`config.mk`:
```
export PLATFORM = ihp-sg13g2
export DESIGN_NAME = button_pulse_gen_flat
export DESIGN_NICKNAME = d
export VERILOG_FILES = /design/src/rtl/button_pulse_gen_if.sv /design/src/rtl/button_pulse_gen.sv /design/src/flat_wrapper.sv
export SDC_FILE = /design/constraint.sdc
export NUM_CORES = 1
export LEC_CHECK = 0
export ABC_CLOCK_PERIOD_IN_PS = 3000
export BUFFER_PORTS_ARGS = -buffer_cell sg13g2_buf_4
export CORE_ASPECT_RATIO = 2
export CORE_MARGIN = 22
export CORE_UTILIZATION = 45
export DETAILED_ROUTE_END_ITERATION = 6
export PLACE_DENSITY_LB_ADDON = 0.2
export SLEW_MARGIN = 20
export SYNTH_ARGS = -nofsm -noshare
export SYNTH_HDL_FRONTEND = slang
export SYNTH_SLANG_ARGS = --single-unit
```
`constraint.sdc`:
```
create_clock -name clk -period 3 [get_ports clk]
set_input_delay 0.3 -clock clk [delete_from_list [all_inputs] [get_ports clk]]
set_output_delay 0.3 -clock clk [all_outputs]
set_load 0.01 [all_outputs]
```
`src/rtl/button_pulse_gen_if.sv`:
```
// Button bundle between the raw switch pins and the flasher control FSM.
// Ports: btn_raw (raw pins in), pulse (press/repeat strobes out), level (debounced levels out).
// master drives btn_raw and observes pulse/level; slave is the conditioning block.
interface button_pulse_gen_if #(
  parameter int NUM_BTN = 3
);
  logic [NUM_BTN-1:0] btn_raw;
  logic [NUM_BTN-1:0] pulse;
  logic [NUM_BTN-1:0] level;

  modport master (output btn_raw, input pulse, input level);
  modport slave  (input btn_raw, output pulse, output level);
endinterface

```
`src/rtl/button_pulse_gen.sv`:
```
// Purpose: push-button conditioner: 2-FF sync, counter debounce, one-cycle press pulse, optional auto-repeat.
// Latency: level and its first pulse rise DEBOUNCE_CYCLES+1 edges after a stable raw change is first sampled.
// Backpressure: none; strobes are fire-and-forget, every channel runs independently every cycle.
// Ports: clk; reset (async, active low); btn_if.slave carries btn_raw in, pulse and level out.
// Channel map (by convention): bit 0 = next, bit 1 = faster, bit 2 = slower.
module button_pulse_gen #(
  parameter int                 NUM_BTN         = 3,
  parameter int                 CNT_W           = 20,
  parameter logic [CNT_W-1:0]   DEBOUNCE_CYCLES = 20'd500000,
  parameter logic [CNT_W-1:0]   REPEAT_DELAY    = 20'd900000,
  parameter logic [CNT_W-1:0]   REPEAT_PERIOD   = 20'd300000,
  parameter logic [NUM_BTN-1:0] REPEAT_MASK     = 3'b110
) (
  input  logic                  clk,
  input  logic                  reset,
  button_pulse_gen_if.slave     btn_if
);

  localparam logic [CNT_W-1:0] DB_LAST = DEBOUNCE_CYCLES - 1'b1;
  localparam logic [CNT_W-1:0] RD_LAST = REPEAT_DELAY - 1'b1;
  localparam logic [CNT_W-1:0] RP_LAST = REPEAT_PERIOD - 1'b1;

  typedef enum logic [1:0] {
    IDLE   = 2'd0,
    HOLD   = 2'd1,
    REPEAT = 2'd2
  } state_t;

  logic [NUM_BTN-1:0] sync1;
  logic [NUM_BTN-1:0] sync2;
  logic [NUM_BTN-1:0] level_q;
  logic [NUM_BTN-1:0] pulse_q;
  logic [NUM_BTN-1:0] level_nxt;
  logic [NUM_BTN-1:0] db_done;
  logic [CNT_W-1:0]   dcnt  [NUM_BTN];
  logic [CNT_W-1:0]   rcnt  [NUM_BTN];
  state_t             state [NUM_BTN];

  // db_done: this edge completes a full run of disagreeing samples, so level flips now.
  // The FSM keys off level_nxt so the first pulse lands in the same cycle level first reads 1,
  // and a repeat can never coincide with the cycle level drops.
  always_comb begin
    level_nxt = level_q;
    db_done   = '0;
    for (int i = 0; i < NUM_BTN; i++) begin
      db_done[i] = (sync2[i] != level_q[i]) && (dcnt[i] == DB_LAST);
      if (db_done[i]) begin
        level_nxt[i] = sync2[i];
      end
    end
  end

  // rcnt holds (cycles since last pulse) - 1, so comparing against DELAY-1 / PERIOD-1
  // puts the next strobe exactly DELAY / PERIOD cycles after the previous one.
  always_ff @(posedge clk or negedge reset) begin
    if (!reset) begin
      sync1   <= '0;
      sync2   <= '0;
      level_q <= '0;
      pulse_q <= '0;
      for (int i = 0; i < NUM_BTN; i++) begin
        dcnt[i]  <= '0;
        rcnt[i]  <= '0;
        state[i] <= IDLE;
      end
    end else begin
      sync1   <= btn_if.btn_raw;
      sync2   <= sync1;
      level_q <= level_nxt;
      for (int i = 0; i < NUM_BTN; i++) begin
        if ((sync2[i] == level_q[i]) || db_done[i]) begin
          dcnt[i] <= '0;
        end else begin
          dcnt[i] <= dcnt[i] + 1'b1;
        end

        pulse_q[i] <= 1'b0;
        case (state[i])
          IDLE: begin
            rcnt[i] <= '0;
            if (level_nxt[i] && !level_q[i]) begin
              pulse_q[i] <= 1'b1;
              state[i]   <= HOLD;
            end
          end
          HOLD: begin
            if (!level_nxt[i]) begin
              rcnt[i]  <= '0;
              state[i] <= IDLE;
            end else if (REPEAT_MASK[i]) begin
              if (rcnt[i] == RD_LAST) begin
                pulse_q[i] <= 1'b1;
                rcnt[i]    <= '0;
                state[i]   <= REPEAT;
              end else begin
                rcnt[i] <= rcnt[i] + 1'b1;
              end
            end
          end
          REPEAT: begin
            if (!level_nxt[i]) begin
              rcnt[i]  <= '0;
              state[i] <= IDLE;
            end else if (rcnt[i] == RP_LAST) begin
              pulse_q[i] <= 1'b1;
              rcnt[i]    <= '0;
            end else begin
              rcnt[i] <= rcnt[i] + 1'b1;
            end
          end
          default: begin
            rcnt[i]  <= '0;
            state[i] <= IDLE;
          end
        endcase
      end
    end
  end

  assign btn_if.pulse = pulse_q;
  assign btn_if.level = level_q;

endmodule

```
`src/flat_wrapper.sv`:
```
// flat-port wrapper written by rule: the top's interface ports become plain ports
module button_pulse_gen_flat 
#(
  parameter int                 NUM_BTN         = 3,
  parameter int                 CNT_W           = 20,
  parameter logic [CNT_W-1:0]   DEBOUNCE_CYCLES = 20'd500000,
  parameter logic [CNT_W-1:0]   REPEAT_DELAY    = 20'd900000,
  parameter logic [CNT_W-1:0]   REPEAT_PERIOD   = 20'd300000,
  parameter logic [NUM_BTN-1:0] REPEAT_MASK     = 3'b110
)
  (clk, reset, btn_if_btn_raw, btn_if_pulse, btn_if_level);
  button_pulse_gen_if #(.NUM_BTN(NUM_BTN)) btn_if_i ();
  input  logic clk;
  input  logic reset;
  input wire logic [$bits(btn_if_i.btn_raw)-1:0] btn_if_btn_raw;
  output wire logic [$bits(btn_if_i.pulse)-1:0] btn_if_pulse;
  output wire logic [$bits(btn_if_i.level)-1:0] btn_if_level;
  assign btn_if_i.btn_raw = btn_if_btn_raw;
  assign btn_if_pulse = btn_if_i.pulse;
  assign btn_if_level = btn_if_i.level;
  button_pulse_gen #(.NUM_BTN(NUM_BTN), .CNT_W(CNT_W), .DEBOUNCE_CYCLES(DEBOUNCE_CYCLES), .REPEAT_DELAY(REPEAT_DELAY), .REPEAT_PERIOD(REPEAT_PERIOD), .REPEAT_MASK(REPEAT_MASK)) u_core (.clk(clk), .reset(reset), .btn_if(btn_if_i));
endmodule
```
==> key figures <==
Finish
  • Area Growth Syn to Fin: 14.5%
  • Final Core Density: 0.524
  • NumNets Final: roughly 640
  • # diodes: 0
  • Share of layout cells above drive strength 1: 0.139
  • Layout fillers: 1,279

Global route
  • GRT Total Usage: 0.0567
  • Total grt overflow: 0
  • Initial antenna violation count: 0
  • First-pass GRT wire length: between 20,000 and 30,000 microns
  • Vias in the first global route: 4,173
  • Largest net degree at the start of global routing: 17

Power and ir drop
  • Power Internal: 3.73 mW
  • Psw: ~0.65 mW
  • VDD IR-drop max: roughly 3700 uV
  • Clock power share: 0.502
  • Seq pwr share: 0.487
  • Leak pwr: 770 nW
  • Net Sw Frac: 0.149
  • Comb power frac: 0.011
  • Pwr/cell area: approximately 360 mW/mm^2
  • Final Total Pwr: around 4.4 mW

Floorplanning
  • Tap cells: 0
  • CORE AREA: between 0.02 and 0.025 sq mm
  • Die area: between 0.04 and 0.05 sq mm
  • Row count: 57
  • Ports: 11
  • Effective utilization at floorplan: 0.458
  • Die outline height: around 260 microns
  • Die width: ~150 microns

STA
  • Worst slew pin tran: between 500 and 600 ps
  • Worst Skew: 8.66 ps
  • RSZ-0062 raised after global routing: false
  • Final setup vio count: 0
  • Final period utilization: 0.592
  • Max Slew Vio Count: 0
  • Max-fanout violation count: 1
  • Hold violation count in the final report: 0
  • Slew HR: 0.797
  • Worst setup margin: between 1000 and 1500 ps
  • Setup TNS: 0 ps
  • Fmax: around 560 MHz
  • Tmin final: 1770 ps

Synthesis
  • Synth area leader: dfrbpq_1
  • Post-Syn Nets: 579
  • Sequential share of the synthesized area: 0.536
  • Post-synth cell types: 34
  • Area contributors post-synth: dfrbpq_1, xnor2_1, xor2_1
  • Syn Inst Count: ~570
  • Yosys warnings: 1
  • Syn Std Cell Area: approximately 0.011 sq mm
  • Seq cells post-synth: approximately 120
  • Synth top area share: 0.536
  • Avg Inst Size Synth: ~19 sq um

Placed design
  • Number of port buffers: 10
  • Place WS: 1220 ps
  • Gp weighted congestion: ~0.48
  • DP HPWL: approximately 11,000 microns

Setup path
  • CP delay by family, top: simple AND/OR/NAND/NOR gates
  • R2R cell count: 8
  • Crit path cell chain: nand4_1, nor2_1, nand3_1, nand2b_1, buf_1, buf_1, buf_1, nor2_1
  • Cell count along the critical path: 8
  • WS Path Type: flop to flop
  • Buf+Inv Stages, Crit Path: 3
  • CP Data Arrival Time: around 2000 ps
  • Crit path capture: u_core.dcnt[47]$_DFF_PN0_
  • Most used cell along the critical path: buf_1
  • Critical Path Start: u_core.dcnt[40]$_DFF_PN0_
  • Critical Path Slowest Stage Cell: nand4_1
  • Setup crit end kind: flop
  • R2R Path End: u_core.dcnt[47]$_DFF_PN0_
  • Reg-to-reg startpoint: u_core.dcnt[40]$_DFF_PN0_
  • CP max stage delay: ~320 ps
  • Worst Setup Start Kind: flop
  • CP Data Required Time: 3250 ps
  • R2R Setup Slk: between 1000 and 1500 ps
  • Worst-path fanout max: 8

Detailed routing
  • Antenna Nets Post-Route: 0
  • Initial DRC Count: just over 200
  • WL Metal3: ~5500 microns
  • Via count: 4,099
  • Final wirelength: 15,800 microns
  • Pre-antenna DRT Iters: 4
  • Routed vias/inst: around 6.3
  • DR DRC count: 0
  • WL/cell: approximately 24 microns
  • Metal2 Wirelength: about 10000 microns
  • Metal4 WL: 389 microns

Clocking
  • Root Driver: buf_8
  • Clk Latency, worst-skew pair: 370 ps
  • CTS tree: built
  • Reg clk slew, reported paths: roughly 20 ps
  • CTS Buf Count: around 50
  • CTS Buffer Depth: 3
  • H-tree levels: 5
  • Clk sinks: 117

Run
  • Max-Cap Viols: 0

Outcome
  • Failing checks: max-fanout violations
  • Status: finished with violations

Hold path
  • Hold WC Path Type: input pin to flop
-- cells in the final DEF (no fill, tap or decap), types with 2 or more instances in the layout --
| master | count |
|---|---|
| nand4_1 | 30 |
| nor4_2 | 8 |
| nor4_1 | 11 |
| o21ai_1 | 5 |
| a21oi_1 | 7 |
| and3_1 | 3 |
| buf_1 | 34 |
| nor3_1 | 36 |
| buf_8 | 33 |
| dfrbpq_1 | 117 |
| nand2_1 | 32 |
| or4_1 | 6 |
| buf_16 | 16 |
| dlygate4sd3_1 | 2 |
| nor2b_1 | 8 |
| buf_4 | 10 |
| and2_1 | 3 |
| nor2_1 | 75 |
| inv_1 | 38 |
| xor2_1 | 46 |
| mux2_1 | 3 |
| and4_1 | 5 |
| nor3_2 | 21 |
| or2_1 | 3 |
| nand2b_1 | 5 |
| or3_1 | 3 |
| xnor2_1 | 51 |
| nand3_1 | 29 |
-- cell usage after synthesis --
cell      instances
a21o_1            1
a21oi_1           7
a221oi_1          1
a22oi_1           1
and2_1            3
and3_1            3
and4_1            5
buf_1             9
buf_16            2
buf_2            17
buf_4             2
buf_8             4
dfrbpq_1        117
inv_1            27
mux2_1            3
nand2_1          32
nand2b_1          5
nand3_1          29
nand3b_1          1
nand4_1          30
nor2_1           75
nor2_2            1
nor2b_1           8
nor2b_2           1
nor3_1           36
nor3_2           21
nor4_1           11
nor4_2            8
o21ai_1           5
or2_1             3
or3_1             3
or4_1             6
xnor2_1          51
xor2_1           46
-- worst min-delay path by stage --
stage	to	from	depth (start not counted)	slack (ps)
after CTS	u_core.sync1[1]$_DFF_PN0_	btn_if_btn_raw[1]	1	2
after global placement	u_core.sync2[2]$_DFF_PN0_	u_core.sync1[2]$_DFF_PN0_	0	190
final	u_core.sync1[2]$_DFF_PN0_	btn_if_btn_raw[2]	1	30
after detailed placement	u_core.sync2[0]$_DFF_PN0_	u_core.sync1[0]$_DFF_PN0_	0	190
after floorplan	u_core.sync2[0]$_DFF_PN0_	u_core.sync1[0]$_DFF_PN0_	0	180
after global routing	u_core.sync1[2]$_DFF_PN0_	btn_if_btn_raw[2]	1	8
-- worst reg2reg max path: stages, from the launching register on --
cell      delay [ps]
dfrbpq_1         230
nand4_1          320
nor2_1           290
nand3_1          150
nand2b_1         130
buf_1            150
buf_1            140
buf_1            170
nor2_1            70
-- state kept, by name, indices dropped and copies added, names as in the netlist --
register	flops
u_core.btn_if.level	3
u_core.btn_if.pulse	3
u_core.dcnt	60
u_core.rcnt	40
u_core.state	5
u_core.sync1	3
u_core.sync2	3
-- layout make-up --
type | instances | area [sq um] | area share
Clock buffer | 49 | 1500 | 0.123
Multi-Input combinational cell | 396 | 4380 | 0.358
Sequential cell | 117 | 5730 | 0.468
Inverter | 27 | 147 | 0.0120
Timing Repair Buffer | 46 | 425 | 0.0347
Clock inverter | 11 | 59.9 | 0.00489
-- timing repair --
item	in CTS	in global routing
hold buffers	0	2
hold endpoints to repair	0	2
setup buffers	0	0
gates resized for setup	0	0
-- power groups by stage --
| stage | Sequential [mW] | Combinational [mW] | Clock (mW) |
|---|---|---|---|
| detailed placement | 2.15 | 0.0483 | 0 |
| global placement | 2.15 | 0.0469 | 0 |
| global route | 2.13 | 0.0555 | 2.30 |
| CTS | 2.13 | 0.0488 | 2.22 |
| finish | 2.13 | 0.0491 | 2.20 |
| floorplan | 2.15 | 0.0167 | 0 |
-- per-stage QoR --
step / area [sq um] / hold slack (ps) / cells
2_1_floorplan: 10700 / 184 / 574
3_3_place_gp: 10700 / 186 / 584
3_5_place_dp: 10700 / 187 / 584
4_1_cts: 12200 / 2.34 / 644
5_1_grt: 12300 / 7.54 / 646
6_report: 12300 / 34.0 / 646
-- metal layers --
metal,vias up,GRT usage,part of all wire
Metal5,-,0,0
Metal4,0,0.00137,0.025
Metal3,51,0.0703,0.35
Metal2,1874,0.168,0.63
Metal1,2174,-,-
-- kinds of logic (layout without fill, tap and decap cells) --
family          count (synthesis)  in the layout  share of synthesized area
buf+inv                        61            133                     0.0543
simple gates                  281            281                      0.259
compound gates                 15             15                     0.0137
flops                         117            117                      0.536
xor+xnor                       97             97                      0.132
mux                             3              3                    0.00509
(Power assumes the default switching activity.)
